===== src/rtl/button_conditioner.sv =====
// Push-button conditioner: two-flop synchronizer, per-key debounce FSM, press pulses,
// and a slow buttonClock with butt_n realigned to its falling edge.
module button_conditioner #(
  parameter int DEBOUNCE_CYCLES = 1000000,
  parameter int TICK_CYCLES     = 1250000
) (
  input  logic       clock,
  input  logic       reset,
  input  logic [3:0] key_n,
  output logic [3:0] butt_n,
  output logic       buttonClock,
  output logic [3:0] press_pulse,
  output logic [3:0] held
);

  localparam int CW = $clog2(DEBOUNCE_CYCLES);
  localparam int TW = (TICK_CYCLES > 1) ? $clog2(TICK_CYCLES) : 1;
  localparam logic [CW-1:0] CNT_LAST  = CW'(DEBOUNCE_CYCLES - 2);
  localparam logic [TW-1:0] TICK_LAST = TW'(TICK_CYCLES - 1);

  typedef enum logic [1:0] {
    RELEASED,
    PRESS_WAIT,
    PRESSED,
    RELEASE_WAIT
  } key_state_t;

  logic [3:0]    sync1;
  logic [3:0]    sync2;
  logic [TW-1:0] tick_cnt;

  // NOTE: sequential state always uses non-blocking assignments so every flop samples pre-edge values.
  always_ff @(posedge clock or posedge reset) begin
    if (reset) begin
      sync1 <= 4'b1111;
      sync2 <= 4'b1111;
    end else begin
      sync1 <= key_n;
      sync2 <= sync1;
    end
  end

  for (genvar gi = 0; gi < 4; gi++) begin : g_key
    key_state_t    state;
    logic [CW-1:0] cnt;
    logic          key_held;
    logic          key_pulse;

    // NOTE: held and press_pulse are set on the transition edge itself, so they stay glitch-free registers.
    always_ff @(posedge clock or posedge reset) begin
      if (reset) begin
        state     <= RELEASED;
        cnt       <= '0;
        key_held  <= 1'b0;
        key_pulse <= 1'b0;
      end else begin
        key_pulse <= 1'b0;
        case (state)
          RELEASED: begin
            if (!sync2[gi]) begin
              state <= PRESS_WAIT;
              cnt   <= '0;
            end
          end
          PRESS_WAIT: begin
            if (sync2[gi]) begin
              state <= RELEASED;
            end else if (cnt == CNT_LAST) begin
              state     <= PRESSED;
              key_held  <= 1'b1;
              key_pulse <= 1'b1;
            end else begin
              cnt <= cnt + CW'(1);
            end
          end
          PRESSED: begin
            if (sync2[gi]) begin
              state <= RELEASE_WAIT;
              cnt   <= '0;
            end
          end
          RELEASE_WAIT: begin
            // A bounce back to pressed returns silently: no new press pulse.
            if (!sync2[gi]) begin
              state <= PRESSED;
            end else if (cnt == CNT_LAST) begin
              state    <= RELEASED;
              key_held <= 1'b0;
            end else begin
              cnt <= cnt + CW'(1);
            end
          end
          default: state <= RELEASED;
        endcase
      end
    end

    assign held[gi]        = key_held;
    assign press_pulse[gi] = key_pulse;
  end

  // butt_n only changes on the buttonClock falling edge, giving a full half-period of setup before each rise.
  always_ff @(posedge clock or posedge reset) begin
    if (reset) begin
      tick_cnt    <= '0;
      buttonClock <= 1'b0;
      butt_n      <= 4'b1111;
    end else if (tick_cnt == TICK_LAST) begin
      tick_cnt    <= '0;
      buttonClock <= ~buttonClock;
      if (buttonClock) begin
        butt_n <= ~held;
      end
    end else begin
      tick_cnt <= tick_cnt + TW'(1);
    end
  end

endmodule

===== config.mk =====
export PLATFORM = asap7
export DESIGN_NAME = button_conditioner
export DESIGN_NICKNAME = d
export VERILOG_FILES = /design/src/rtl/button_conditioner.sv
export SDC_FILE = /design/constraint.sdc
export NUM_CORES = 1
export LEC_CHECK = 0
export BUFFER_PORTS_ARGS = -buffer_cell BUFx4_ASAP7_75t_R
export CORE_MARGIN = 1
export CORE_UTILIZATION = 55
export CORNER = TC
export DETAILED_ROUTE_END_ITERATION = 6
export PLACE_DENSITY = 0.7
export RECOVER_POWER = 50
export SLEW_MARGIN = 10
export SYNTH_ARGS = -nofsm -noshare
export SYNTH_HDL_FRONTEND = slang
export SYNTH_SLANG_ARGS = --single-unit

===== constraint.sdc =====
# times in ps, capacitances in fF
create_clock -name clock -period 840 [get_ports clock]
set_input_delay 84 -clock clock [delete_from_list [all_inputs] [get_ports clock]]
set_output_delay 84 -clock clock [all_outputs]
set_load 1 [all_outputs]

Yosys cells after proc, flatten, opt, wreduce, memory -nomap -nowiden. Index checks and enable logic that the tools add are counted.

Flip-flop bits (word level): 130. Input bits: 6. Output and inout port bits: 13.

Add/sub/neg operators: 5. Eq/ne operators: 49. Mux-type cells: 85. Bitwise operators: 2. Reductions and logical operators: 21.

Operator list (number): two-way mux 20 bit (20); one-hot mux 20 bit (4 select lines) (4); adder 20 x 1 -> 20 bit (second input constant) (4); == test 20 bit (second input constant) (4); two-way mux 2 bit (24); inequality test 2 bit (second input constant) (24); one-hot mux 2 bit (4 select lines) (4); AND reduction 4 bit (8); two-way mux 1 bit (28); inequality test 3 bit (second input constant) (8); adder 21 x 1 -> 21 bit (second input constant) (1); == test 21 bit (second input constant) (1); two-way mux 21 bit (1); AND reduction 5 bit (4); == test 2 bit (second input constant) (8); == test 2 x 1 -> 1 bit (second input constant) (4); logical NOT 2 bit (4); one-hot mux 1 bit (2 select lines) (4); nonzero test 2 bit (4); inverter 4 bit (1); AND reduction 2 bit (1); inverter 1 bit (1).

Depth between registers and ports, before layout. Gate-level depths: netlist of the first run.

Depth after elaboration: 4. Gate-level depth with buffers: 8. Depth with buffers taken out: 7.

Least setup slack after synthesis of the first run. No wires, ideal clock.

Path type: register to register. From: register g_key[3].cnt[3]. To: register g_key[3].cnt[18]. Arrival: 335.5 ps. Data required time: 812.9 ps. Path slack: 477.4 ps. Cell stages (with the launch flop): 8. Period minus slack after synthesis: 362.6 ps. Path through: DFFASRHQNx1 BUFx3 OR5x1 OR4x1 OR3x1 OR4x1 OR3x1 AOI22x1.

Word-level cells in the longest chain between the ends: 4.

RTL lines: from (decl) (RTL line 45) `logic [CW-1:0] cnt;`; from (signal assigned) (RTL line 73) `cnt <= cnt + CW'(1);`; from (signal assigned) (RTL line 90) `cnt <= cnt + CW'(1);`; adder 20 x 1 -> 20 bit or == test 20 bit (tied branches); two-way mux 20 bit * (RTL line 68, 86); two-way mux 20 bit (on tied branches) (RTL line 84, 66); one-hot mux 20 bit (4 select lines) * (RTL line 58) `case (state)`.

Mark *: on every way between the ends. The rest lies on a longest branch, timed or not. The select of a mux whose other input is x is not followed. A chain may end at the register's enable or synchronous reset.

==> reports/results.md, run 1 <==
• **setup repair after global routing missed its margin** false
• **reg2reg setup slack** 443 ps
• **data required time of the critical path** 889 ps
• **Sinks on Clock Net** 130
• **FF-to-FF Start** g_key[1].cnt[0]$_DFFE_PP0P_
• **Total Die Area** 245 um^2
• **final antenna-violating net count** 0
• **YS warnings** 1
• **vias in the first global route** 6319
• **number of standard cells after synthesis** 711
• **top-area cell type share of the netlist area** 0.480
• **clock period minus final worst setup slack** 530 ps
• **Max FO, Critical Path** 81
• **post-route cell area** 116 um^2
• **Post-Synthesis Cell Area** 103 um^2
• **Placeable Area** 184 um^2
• **number of buffers on the longest clock path** 2
• **HP Class** in -> reg
• **fraction of registers with async set or reset after synthesis** 1.00
• **Hold Violations, Final** 0
• **cts-stage hold buffer count** 0
• **number of distinct library cells after synthesis** 33
• **placed cell areas** 111 um^2
• **synthesized area per cell** 0.144 um^2
• **PnR worst setup slack** 310 ps
• **maximum operating frequency** 1890 MHz
• **crit end category** async pin
• **number of synthesized register bits** 130
• **Sum Neg Setup Slack** 0 ps
• **fraction of the mapped netlist area in compound gates** 0.221
• **number of antenna cells inserted** 0
• **share of the clock period used by the worst path** 0.630
• **detailed-route wire length per cell** 1.78 um
• **R2R Path End** g_key[1].cnt[19]$_DFFE_PP0P_
• **worst slack, placed** 450 ps
• **violated checks** max-capacitance violations, max-slew violations
• **initial detailed-routing violation count** 154
• **share of layout cells above drive strength 1** 0.190
• **maximum number of pins on one net before global-route repair** 82
• **final setup vio count** 0
• **maximum ir drop on the vdd rail** 1.45 mV
• **Die Width** 15.7 um
• **vias after detailed routing** 7034
• **hpwl dp** 1170 um
• **Clock Latency Late Sink** 84 ps
• **worst setup skew after layout** 5.65 ps
• **area grow syn2layout** 12.9%
• **Vias/cell** 7.33
• **num rows** 50
• **Worst Setup Start Kind** input port
• **final max-slew violation count** 82
• **cell at the root of the clock tree** BUFx4_ASAP7_75t_R
• **IO Port Bufs** 18
• **post-synthesis simple-gate area fraction** 0.213
• **Hold Path Cell Cnt** 1
• **launching instance or port of the critical path** reset
• **slew at the pin closest to its max-slew limit** 702 ps
• **die extent in y** 15.7 um
• **Clk pin slew, worst setup/hold paths** 16 ps
• **Starting Density** 0.559
• **type of the worst setup path** in -> async
• **beginning of the worst hold path** key_n[0]
• **arithmetic-cell share of the synthesized area counting full adders, half adders and majority gates** 0
• **Post-CTS Repair Setup Buffers** 0
• **result of the run** finished with violations
• **headroom to the max-slew limit** -1.19
• **worst reg-to-reg path cell count** 6
• **GRT Resource Usage Total** 0.0877
• **fraction of the yosys area taken by sequential cells** 0.480
• **combinational family with the most area after synthesis** compound AO/OA/AOI/OAI gates
• **cts bufs inserted** 17
• **number of inserted filler cells in the final layout** 934
• **Endpoint, Worst Hold** sync1[0]$_DFF_PP1_
• **routed wire length** 1710 um
• **CTS tree** built
• **top cells by area, synth** DFFASRHQNx1_ASAP7_75t_R 48%, OAI21x1_ASAP7_75t_R 6.7%, AO21x1_ASAP7_75t_R 5.6%
• **power density over the cells** 3040 nW/um^2
• **xor/xnor cell area share of the yosys netlist** 0.0250
• **number of max-cap violations** 1
• **global-route wire length before repair** 2880 um
• **Remaining DRCs** 0
• **First-pass DRT Iterations** 4
• **leakage power figure** 82.3 nW
• **I/O pins** 19
• **critical path data arrival time** 578 ps
• **CTS H-Tree Depth** 4
• **largest area contributor in the netlist** DFFASRHQNx1_ASAP7_75t_R
• **Congestion Overflow GR** 0
• **Final Net Count** 852
• **post-cts gate resize count** 0
• **gp weighted congestion** 0.568
• **main flop type after synthesis** DFFASRHQNx1_ASAP7_75t_R
## placed cells by master, fill, tap and decap left out, types with 28 or more instances in the layout
cell type	netlist	routed
TIEHIx1_ASAP7_75t_R	1	130
OAI21x1_ASAP7_75t_R	59	59
DFFASRHQNx1_ASAP7_75t_R	130	130
OA21x2_ASAP7_75t_R	53	53
OR4x1_ASAP7_75t_R	30	30
OR3x1_ASAP7_75t_R	45	45
NAND2x1_ASAP7_75t_R	40	40
INVx1_ASAP7_75t_R	87	87
AO21x1_ASAP7_75t_R	66	66
OR2x2_ASAP7_75t_R	28	28
## metrics by stage
stage                     cells  total power [mW]  utilization  hold WS [ps]
final                       959             0.352        0.631          6.86
after global routing        959             0.363        0.631          2.09
after CTS                   959             0.354        0.631          5.49
after detailed placement    927             0.166        0.603          48.1
after global placement      927             0.165        0.603          47.7
after floorplan             840             0.164            -          46.6
## synth_stat cells (2+ instances only)
cell type                instances
DFFASRHQNx1_ASAP7_75t_R        130
INVx1_ASAP7_75t_R               87
AO21x1_ASAP7_75t_R              66
OAI21x1_ASAP7_75t_R             59
OA21x2_ASAP7_75t_R              53
OR3x1_ASAP7_75t_R               45
NAND2x1_ASAP7_75t_R             40
OR4x1_ASAP7_75t_R               30
BUFx2_ASAP7_75t_R               29
OR2x2_ASAP7_75t_R               28
AND3x1_ASAP7_75t_R              19
NOR2x1_ASAP7_75t_R              19
OR5x1_ASAP7_75t_R               19
AND4x1_ASAP7_75t_R              14
AO32x1_ASAP7_75t_R              14
XOR2x2_ASAP7_75t_R              10
AND2x2_ASAP7_75t_R               9
AOI21x1_ASAP7_75t_R              8
XNOR2x2_ASAP7_75t_R              6
AND5x1_ASAP7_75t_R               5
AO22x1_ASAP7_75t_R               3
NOR3x1_ASAP7_75t_R               3
BUFx3_ASAP7_75t_R                2
OA211x2_ASAP7_75t_R              2
OA31x2_ASAP7_75t_R               2
OAI22x1_ASAP7_75t_R              2
## sequential cells by signal, summed over array words and instances (netlist names)
| signal | count |
|---|---|
| g_key.cnt | 80 |
| tick_cnt | 21 |
| g_key.state | 8 |
| butt_n | 4 |
| g_key.key_held | 4 |
| g_key.key_pulse | 4 |
| sync1 | 4 |
| sync2 | 4 |
| buttonClock | 1 |
## report_power, final
| group | switching, mW | internal [mW] |
|---|---|---|
| Clock | 0.0782 | 0.110 |
| Combinational | 0.0213 | 0.0129 |
| Sequential | 0.0119 | 0.117 |
## cell type report
class	instances	area, um^2	share of cell area
Sequential cell	130	49.3	0.425
Multi-Input combinational cell	461	47.2	0.407
Tie cell	130	5.69	0.0491
Clock buffer	22	4.30	0.0371
Inverter	87	3.81	0.0328
Tap cell	100	2.92	0.0252
Timing Repair Buffer	19	1.91	0.0165
Clock inverter	10	0.875	0.00755
## worst max path at each step
stage                                    to  slack [ps]  cells past startpoint
2_1_floorplan         butt_n[0]$_DFFE_PP1P_         242                      1
3_3_place_gp   g_key[1].cnt[19]$_DFFE_PP0P_         456                      6
3_5_place_dp   g_key[1].cnt[19]$_DFFE_PP0P_         450                      6
4_1_cts        g_key[1].cnt[19]$_DFFE_PP0P_         444                      6
5_1_grt               butt_n[0]$_DFFE_PP1P_         268                      3
6_report              butt_n[0]$_DFFE_PP1P_         310                      3
## per-layer routing
layer  part of all wire  GRT usage  wire length, um  vias to the layer above
M5                0.013     0.0189               23                        0
M3                 0.51      0.177              873                      334
M1                    -          -                -                     2647
M7                    0          0                0                        -
M4                0.073     0.0248              124                       22
M6                    0          0                0                        0
M2                 0.40      0.209              688                     4031
## critical path, cell delays in order
cell               delay (ps)
BUFx4_ASAP7_75t_R          22
INVx1_ASAP7_75t_R         283
BUFx2_ASAP7_75t_R         166
## kinds of logic after synthesis
family,Yosys count
compound gates,213
xor+xnor,16
buf+inv,119
flops,130
other cells,1
simple gates,232
Power figures use the tool's default switching activity.
==> inputs of run 2 (changes only) <==
==> constraint.sdc (replaced) <==
# times in ps, capacitances in fF
create_clock -name clock -period 530 [get_ports clock]
set_input_delay 53 -clock clock [delete_from_list [all_inputs] [get_ports clock]]
set_output_delay 53 -clock clock [all_outputs]
set_load 1 [all_outputs]
==> run 2 against run 1 <==
The run now ends clean. Sequential power is 58% higher. Final cell count is 0.94% higher. Total power is 58% higher.
==> reports/results.md, run 2 (synthesized netlist as in run 1, its figures left out) <==
• **result of the run** finished clean, was finished with violations
• **Cell Count, Final, Fillers Out** 968, was 959
• **number of antenna cells inserted** 0, unchanged
• **HP Class** in -> reg, unchanged
• **global-route wire length before repair** 2850 um, was 2880 um
• **final hold slack** 11.1 ps, was 6.86 ps
• **share of layout cells above drive strength 1** 0.199, was 0.190
• **cts bufs inserted** 17, unchanged
• **Starting Density** 0.559, unchanged
• **type of the worst setup path** reg -> reg, was in -> async
• **num rows** 50, unchanged
• **clock period minus final worst setup slack** 399 ps
• **First-pass DRT Iterations** 4, unchanged
• **initial detailed-routing violation count** 199, was 154
• **FF-to-FF Start** g_key[1].cnt[0]$_DFFE_PP0P_, unchanged
• **Reg with most FFs** g_key.cnt, unchanged
• **area grow syn2layout** 13.5%, was 12.9%
• **maximum number of pins on one net before global-route repair** 90, was 82
• **leakage power figure** 82.9 nW, was 82.3 nW
• **critical path data arrival time** 474 ps, was 578 ps
• **worst setup skew after layout** 5.41 ps, was 5.65 ps
• **Final Net Count** 861, was 852
• **cell at the root of the clock tree** BUFx4_ASAP7_75t_R, unchanged
• **launching instance or port of the critical path** g_key[1].cnt[0]$_DFFE_PP0P_, was reset
• **final setup vio count** 0, unchanged
• **GRT Resource Usage Total** 0.0859, was 0.0877
• **routed wire length** 1680 um, was 1710 um
• **Congestion Overflow GR** 0, unchanged
• **slew at the pin closest to its max-slew limit** 231 ps, was 702 ps
• **I/O pins** 19, unchanged
• **Max FO, Critical Path** 9, was 81
• **number of max-cap violations** 0, was 1
• **maximum ir drop on the vdd rail** 2.13 mV, was 1.45 mV
• **vias in the first global route** 6337, was 6319
• **Clk pin slew, worst setup/hold paths** 16 ps, about the same
• **Clock Latency Late Sink** 84 ps, about the same
• **worst slack, placed** 140 ps, was 450 ps
• **data required time of the critical path** 605 ps, was 889 ps
• **hpwl dp** 1170 um, about the same
• **Placeable Area** 184 um^2, unchanged
• **most frequent cells in the layout** 130 x DFFASRHQNx1_ASAP7_75t_R, 130 x TIEHIx1_ASAP7_75t_R, 86 x INVx1_ASAP7_75t_R, was 130 x DFFASRHQNx1_ASAP7_75t_R, 130 x TIEHIx1_ASAP7_75t_R, 87 x INVx1_ASAP7_75t_R
• **biggest regs** g_key.cnt x80, tick_cnt x21, g_key.state x8, unchanged
• **vias after detailed routing** 6975, was 7034
• **number of buffers on the longest clock path** 2, unchanged
• **Hold Violations, Final** 0, unchanged
• **Die Width** 15.7 um, unchanged
• **Total Die Area** 245 um^2, unchanged
• **headroom to the max-slew limit** 0.278, was -1.19
• **IO Port Bufs** 18, unchanged
• **beginning of the worst hold path** key_n[0], unchanged
• **crit end category** register, was async pin
• **maximum operating frequency** 2510 MHz
• **Power, Total** 0.555 mW, was 0.352 mW
• **number of inserted filler cells in the final layout** 948, was 934
• **number of flip-flops under the largest register name** 80, unchanged
• **CTS tree** built, unchanged
• **Sum Neg Setup Slack** 0 ps, unchanged
• **setup repair after global routing missed its margin** false, unchanged
• **number of cells in the design after placement** 928, was 927
• **Worst Setup Start Kind** register, was input port
• **Vias/cell** 7.21, was 7.33
• **final antenna-violating net count** 0, unchanged
• **detailed-route wire length per cell** 1.73 um, was 1.78 um
• **CTS H-Tree Depth** 4, unchanged
• **die extent in y** 15.7 um, unchanged
• **Remaining DRCs** 0, unchanged
• **share of the clock period used by the worst path** 0.752
• **final max-slew violation count** 0, was 82
• **gp weighted congestion** 0.583, was 0.568
• **PnR worst setup slack** 131 ps, was 310 ps
• **Sinks on Clock Net** 130, unchanged
• **power density over the cells** 4760 nW/um^2, was 3040 nW/um^2
-- run 2: cell count changes in the layout (fill, tap and decap cells not counted) --
cell / previous run / this run
BUFx10_ASAP7_75t_R: 18 / 19
BUFx2_ASAP7_75t_R: 1 / 11
BUFx8_ASAP7_75t_R: 3 / 1
INVx1_ASAP7_75t_R: 87 / 86
INVx3_ASAP7_75t_R: 3 / 5
INVx4_ASAP7_75t_R: 4 / 3
INVx5_ASAP7_75t_R: 3 / 1
INVx6_ASAP7_75t_R: 0 / 2
-- run 2: metrics by stage --
| step | instance area (um^2) | utilization |
|---|---|---|
| 2_1_floorplan | 108 | - |
| 3_3_place_gp | 111 | 0.604 |
| 3_5_place_dp | 111 | 0.604 |
| 4_1_cts | 117 | 0.635 |
| 5_1_grt | 117 | 0.634 |
| 6_report | 117 | 0.634 |
-- run 2: report_power, final --
part / internal, mW / leakage (nW) / total [mW] / switching [mW]
Clock: 0.172 / 7.28 / 0.295 / 0.122
Sequential: 0.186 / 19.2 / 0.204 / 0.0186
Combinational: 0.0212 / 56.4 / 0.0555 / 0.0342
-- run 2: layout make-up --
| type | instances | area, um^2 | share of cell area |
|---|---|---|---|
| Clock buffer | 22 | 4.23 | 0.0363 |
| Tap cell | 100 | 2.92 | 0.0250 |
| Inverter | 87 | 3.85 | 0.0330 |
| Clock inverter | 10 | 0.875 | 0.00751 |
| Multi-Input combinational cell | 461 | 47.2 | 0.405 |
| Tie cell | 130 | 5.69 | 0.0488 |
| Timing Repair Buffer | 28 | 2.57 | 0.0220 |
| Sequential cell | 130 | 49.3 | 0.423 |
-- run 2: metal layers --
layer	GRT usage	wire length, um
M6	0	0
M5	0.0172	19
M2	0.206	671
M4	0.0245	119
M3	0.173	866
M7	0	0
-- run 2: repair_timing --
action / in CTS / in global routing
setup endpoints to repair: 0 / 0
hold buffers: 8 / 0
gates resized for setup: 0 / 0
setup buffers: 0 / 0
hold endpoints to repair: 4 / 0
-- run 2: path summary, 6_finish.rpt --
check / endpoint / slack [ps] / cells after the start
max: g_key[1].cnt[19]$_DFFE_PP0P_ / 131 / 6
min: sync1[0]$_DFF_PP1_ / 11 / 3
max reg2reg: g_key[1].cnt[19]$_DFFE_PP0P_ / 131 / 6
min reg2reg: sync2[3]$_DFF_PP1_ / 46 / 1
max in group asynchronous: g_key[2].cnt[11]$_DFFE_PP0P_ / 359 / 3
min in group asynchronous: g_key[1].cnt[2]$_DFFE_PP0P_ / 12 / 2
-- run 2: worst max-delay path: stages (launching register included) --
cell                     delay (ps)
DFFASRHQNx1_ASAP7_75t_R          89
OR4x1_ASAP7_75t_R                71
OR3x1_ASAP7_75t_R                50
OR4x1_ASAP7_75t_R                55
OR4x1_ASAP7_75t_R                57
OR3x1_ASAP7_75t_R                34
AO32x1_ASAP7_75t_R               31
==> inputs of run 3 (changes only) <==
==> constraint.sdc (replaced) <==
# times in ps, capacitances in fF
create_clock -name clock -period 370 [get_ports clock]
set_input_delay 37 -clock clock [delete_from_list [all_inputs] [get_ports clock]]
set_output_delay 37 -clock clock [all_outputs]
set_load 1 [all_outputs]
==> run 3 against run 2 <==
Setup slack got worse by 120 ps. Register-to-register slack got worse by 120 ps. Critical path depth did not move. Final cell count rose by 5.3%. Maximum frequency rose by 12%. Core utilization rose by 2.3 points. Critical path type unchanged.
==> reports/results.md, run 3 (synthesized netlist as in run 1, its figures left out) <==
• **result of the run** finished clean, unchanged
• **Remaining DRCs** 0, unchanged
• **number of flip-flops under the largest register name** 80, unchanged
• **number of max-cap violations** 0, unchanged
• **final antenna-violating net count** 0, unchanged
• **routed wire length** 1830 um, was 1680 um
• **Sum Neg Setup Slack** 0 ps, unchanged
• **number of buffers on the longest clock path** 2, unchanged
• **die extent in y** 15.7 um, unchanged
• **headroom to the max-slew limit** 0.414, was 0.278
• **maximum number of pins on one net before global-route repair** 70, was 90
• **Die Width** 15.7 um, unchanged
• **worst slack, placed** 20.1 ps, was 140 ps
• **CTS H-Tree Depth** 4, unchanged
• **M4 Routed Length** 138 um, was 119 um
• **number of cells in the design after placement** 974, was 928
• **I/O pins** 19, unchanged
• **type of the worst setup path** reg -> reg, unchanged
• **final hold slack** 6.32 ps, was 11.1 ps
• **Hold Violations, Final** 0, unchanged
• **Gate power share** 0.142, was 0.100
• **First-pass DRT Iterations** 3, was 4
• **vias in the first global route** 6790, was 6337
• **num rows** 50, unchanged
• **biggest regs** g_key.cnt x80, tick_cnt x21, g_key.state x8, unchanged
• **initial detailed-routing violation count** 160, was 199
• **Vias/cell** 7.15, was 7.21
• **R2R Path End** tick_cnt[15]$_DFF_PP0_, was g_key[1].cnt[19]$_DFFE_PP0P_
• **Total Die Area** 245 um^2, unchanged
• **number of antenna cells inserted** 0, unchanged
• **Cell Count, Final, Fillers Out** 1019, was 968
• **Worst Setup Start Kind** register, unchanged
• **Max FO, Critical Path** 4, was 9
• **P_sw** 0.258 mW, was 0.175 mW
• **reg2reg setup slack** 15 ps, was 131 ps
• **final max-slew violation count** 0, unchanged
• **area grow syn2layout** 17.6%, was 13.5%
• **Final Net Count** 912, was 861
• **gp weighted congestion** 0.589, was 0.583
• **setup repair after global routing missed its margin** false, unchanged
• **Reg with most FFs** g_key.cnt, unchanged
• **critical path data arrival time** 418 ps, was 474 ps
• **maximum ir drop on the vdd rail** 2.85 mV, was 2.13 mV
• **share of layout cells above drive strength 1** 0.244, was 0.199
• **HP Class** in -> async, was in -> reg
• **leakage power figure** 90.8 nW, was 82.9 nW
• **hpwl dp** 1310 um, was 1170 um
• **Placeable Area** 184 um^2, unchanged
• **maximum operating frequency** 2820 MHz, was 2510 MHz
• **Flop pwr share** 0.345, was 0.369
• **slew at the pin closest to its max-slew limit** 188 ps, was 231 ps
• **M3 wire length** 971 um, was 866 um
• **power density over the cells** 6630 nW/um^2, was 4760 nW/um^2
• **Clk pin slew, worst setup/hold paths** 16 ps, about the same
• **cell at the root of the clock tree** BUFx4_ASAP7_75t_R, unchanged
• **Post-CTS Repair Setup Buffers** 0, unchanged
• **data required time of the critical path** 433 ps, was 605 ps
• **PnR worst setup slack** 15.0 ps, was 131 ps
• **post-route cell area** 121 um^2, was 117 um^2
• **placed cell areas** 115 um^2, was 111 um^2
• **vias after detailed routing** 7284, was 6975
• **most frequent cells in the layout** 130 x DFFASRHQNx1_ASAP7_75t_R, 130 x TIEHIx1_ASAP7_75t_R, 86 x INVx1_ASAP7_75t_R, unchanged
• **Switching Share** 0.322, was 0.316
• **global-route wire length before repair** 3110 um, was 2850 um
• **clock period minus final worst setup slack** 355 ps, was 399 ps
• **Routed M2 length** 703 um, was 671 um
• **part of the total power dissipated in the clock network** 0.513, was 0.531
• **FF-to-FF Start** tick_cnt[4]$_DFF_PP0_, was g_key[1].cnt[0]$_DFFE_PP0P_
• **crit end category** register, unchanged
• **design internal power** 0.542 mW, was 0.379 mW
• **detailed-route wire length per cell** 1.80 um, was 1.73 um
• **IO Port Bufs** 18, unchanged
• **share of the clock period used by the worst path** 0.959, was 0.752
• **Sinks on Clock Net** 130, unchanged
• **final setup vio count** 0, unchanged
• **Starting Density** 0.559, unchanged
• **worst reg-to-reg path cell count** 6, unchanged
• **CTS tree** built, unchanged
• **Clock Latency Late Sink** 84 ps, about the same
• **GRT Resource Usage Total** 0.0947, was 0.0859
• **worst setup skew after layout** 5.79 ps, was 5.41 ps
• **Congestion Overflow GR** 0, unchanged
• **cts bufs inserted** 17, unchanged
## run 3: per-layer routing
layer  share of wire  GRT usage  vias to the layer above
M5             0.011     0.0186                        0
M2              0.38      0.220                     4149
M3              0.53      0.198                      342
M7                 0          0                        -
M6                 0          0                        0
M4             0.075     0.0250                       26
M1                 -          -                     2767
## run 3: worst max path at each step
stage | start | end | slack, ps | depth (start not counted)
2_1_floorplan | g_key[3].cnt[3]$_DFFE_PP0P_ | g_key[3].cnt[18]$_DFFE_PP0P_ | 7 | 7
3_3_place_gp | tick_cnt[4]$_DFF_PP0_ | tick_cnt[15]$_DFF_PP0_ | 25 | 6
3_5_place_dp | tick_cnt[4]$_DFF_PP0_ | tick_cnt[15]$_DFF_PP0_ | 20 | 6
4_1_cts | tick_cnt[4]$_DFF_PP0_ | tick_cnt[15]$_DFF_PP0_ | 14 | 6
5_1_grt | tick_cnt[4]$_DFF_PP0_ | tick_cnt[15]$_DFF_PP0_ | 6 | 6
6_report | tick_cnt[4]$_DFF_PP0_ | tick_cnt[15]$_DFF_PP0_ | 15 | 6
## run 3: what timing repair did
action | CTS | global route
hold buffers | 13 | 0
endpoints found under the setup margin | 0 | 0
hold endpoints to repair | 31 | 0
resized for setup | 0 | 0
## run 3: critical path, stage by stage (launching register included)
cell                     delay (ps)
DFFASRHQNx1_ASAP7_75t_R          69
OR5x1_ASAP7_75t_R                55
OR5x1_ASAP7_75t_R                60
OR2x2_ASAP7_75t_R                36
OR3x1_ASAP7_75t_R                42
OR3x1_ASAP7_75t_R                37
XOR2x2_ASAP7_75t_R               35
## run 3: cell type report
type                            instances  area, um^2
Clock buffer                           21        3.97
Timing Repair Buffer                   79        6.97
Clock inverter                         11       0.962
Tie cell                              130        5.69
Inverter                               87        3.85
Fill cell                             975        62.9
Tap cell                              100        2.92
Sequential cell                       130        49.3
Multi-Input combinational cell        461        47.2
## run 3: power by group through the flow
stage / combinational (mW) / clock [mW] / sequential (mW)
6_report: 0.113 / 0.411 / 0.277
5_1_grt: 0.119 / 0.429 / 0.277
4_1_cts: 0.113 / 0.415 / 0.277
3_5_place_dp: 0.111 / 0 / 0.282
3_3_place_gp: 0.109 / 0 / 0.282
2_1_floorplan: 0.0852 / 0 / 0.287
## run 3: per-stage QoR
stage               power (mW)  utilization
finish                   0.801        0.657
detailed placement       0.393        0.626
global route             0.825        0.657
global placement         0.391        0.626
floorplan                0.372            -
CTS                      0.805        0.658
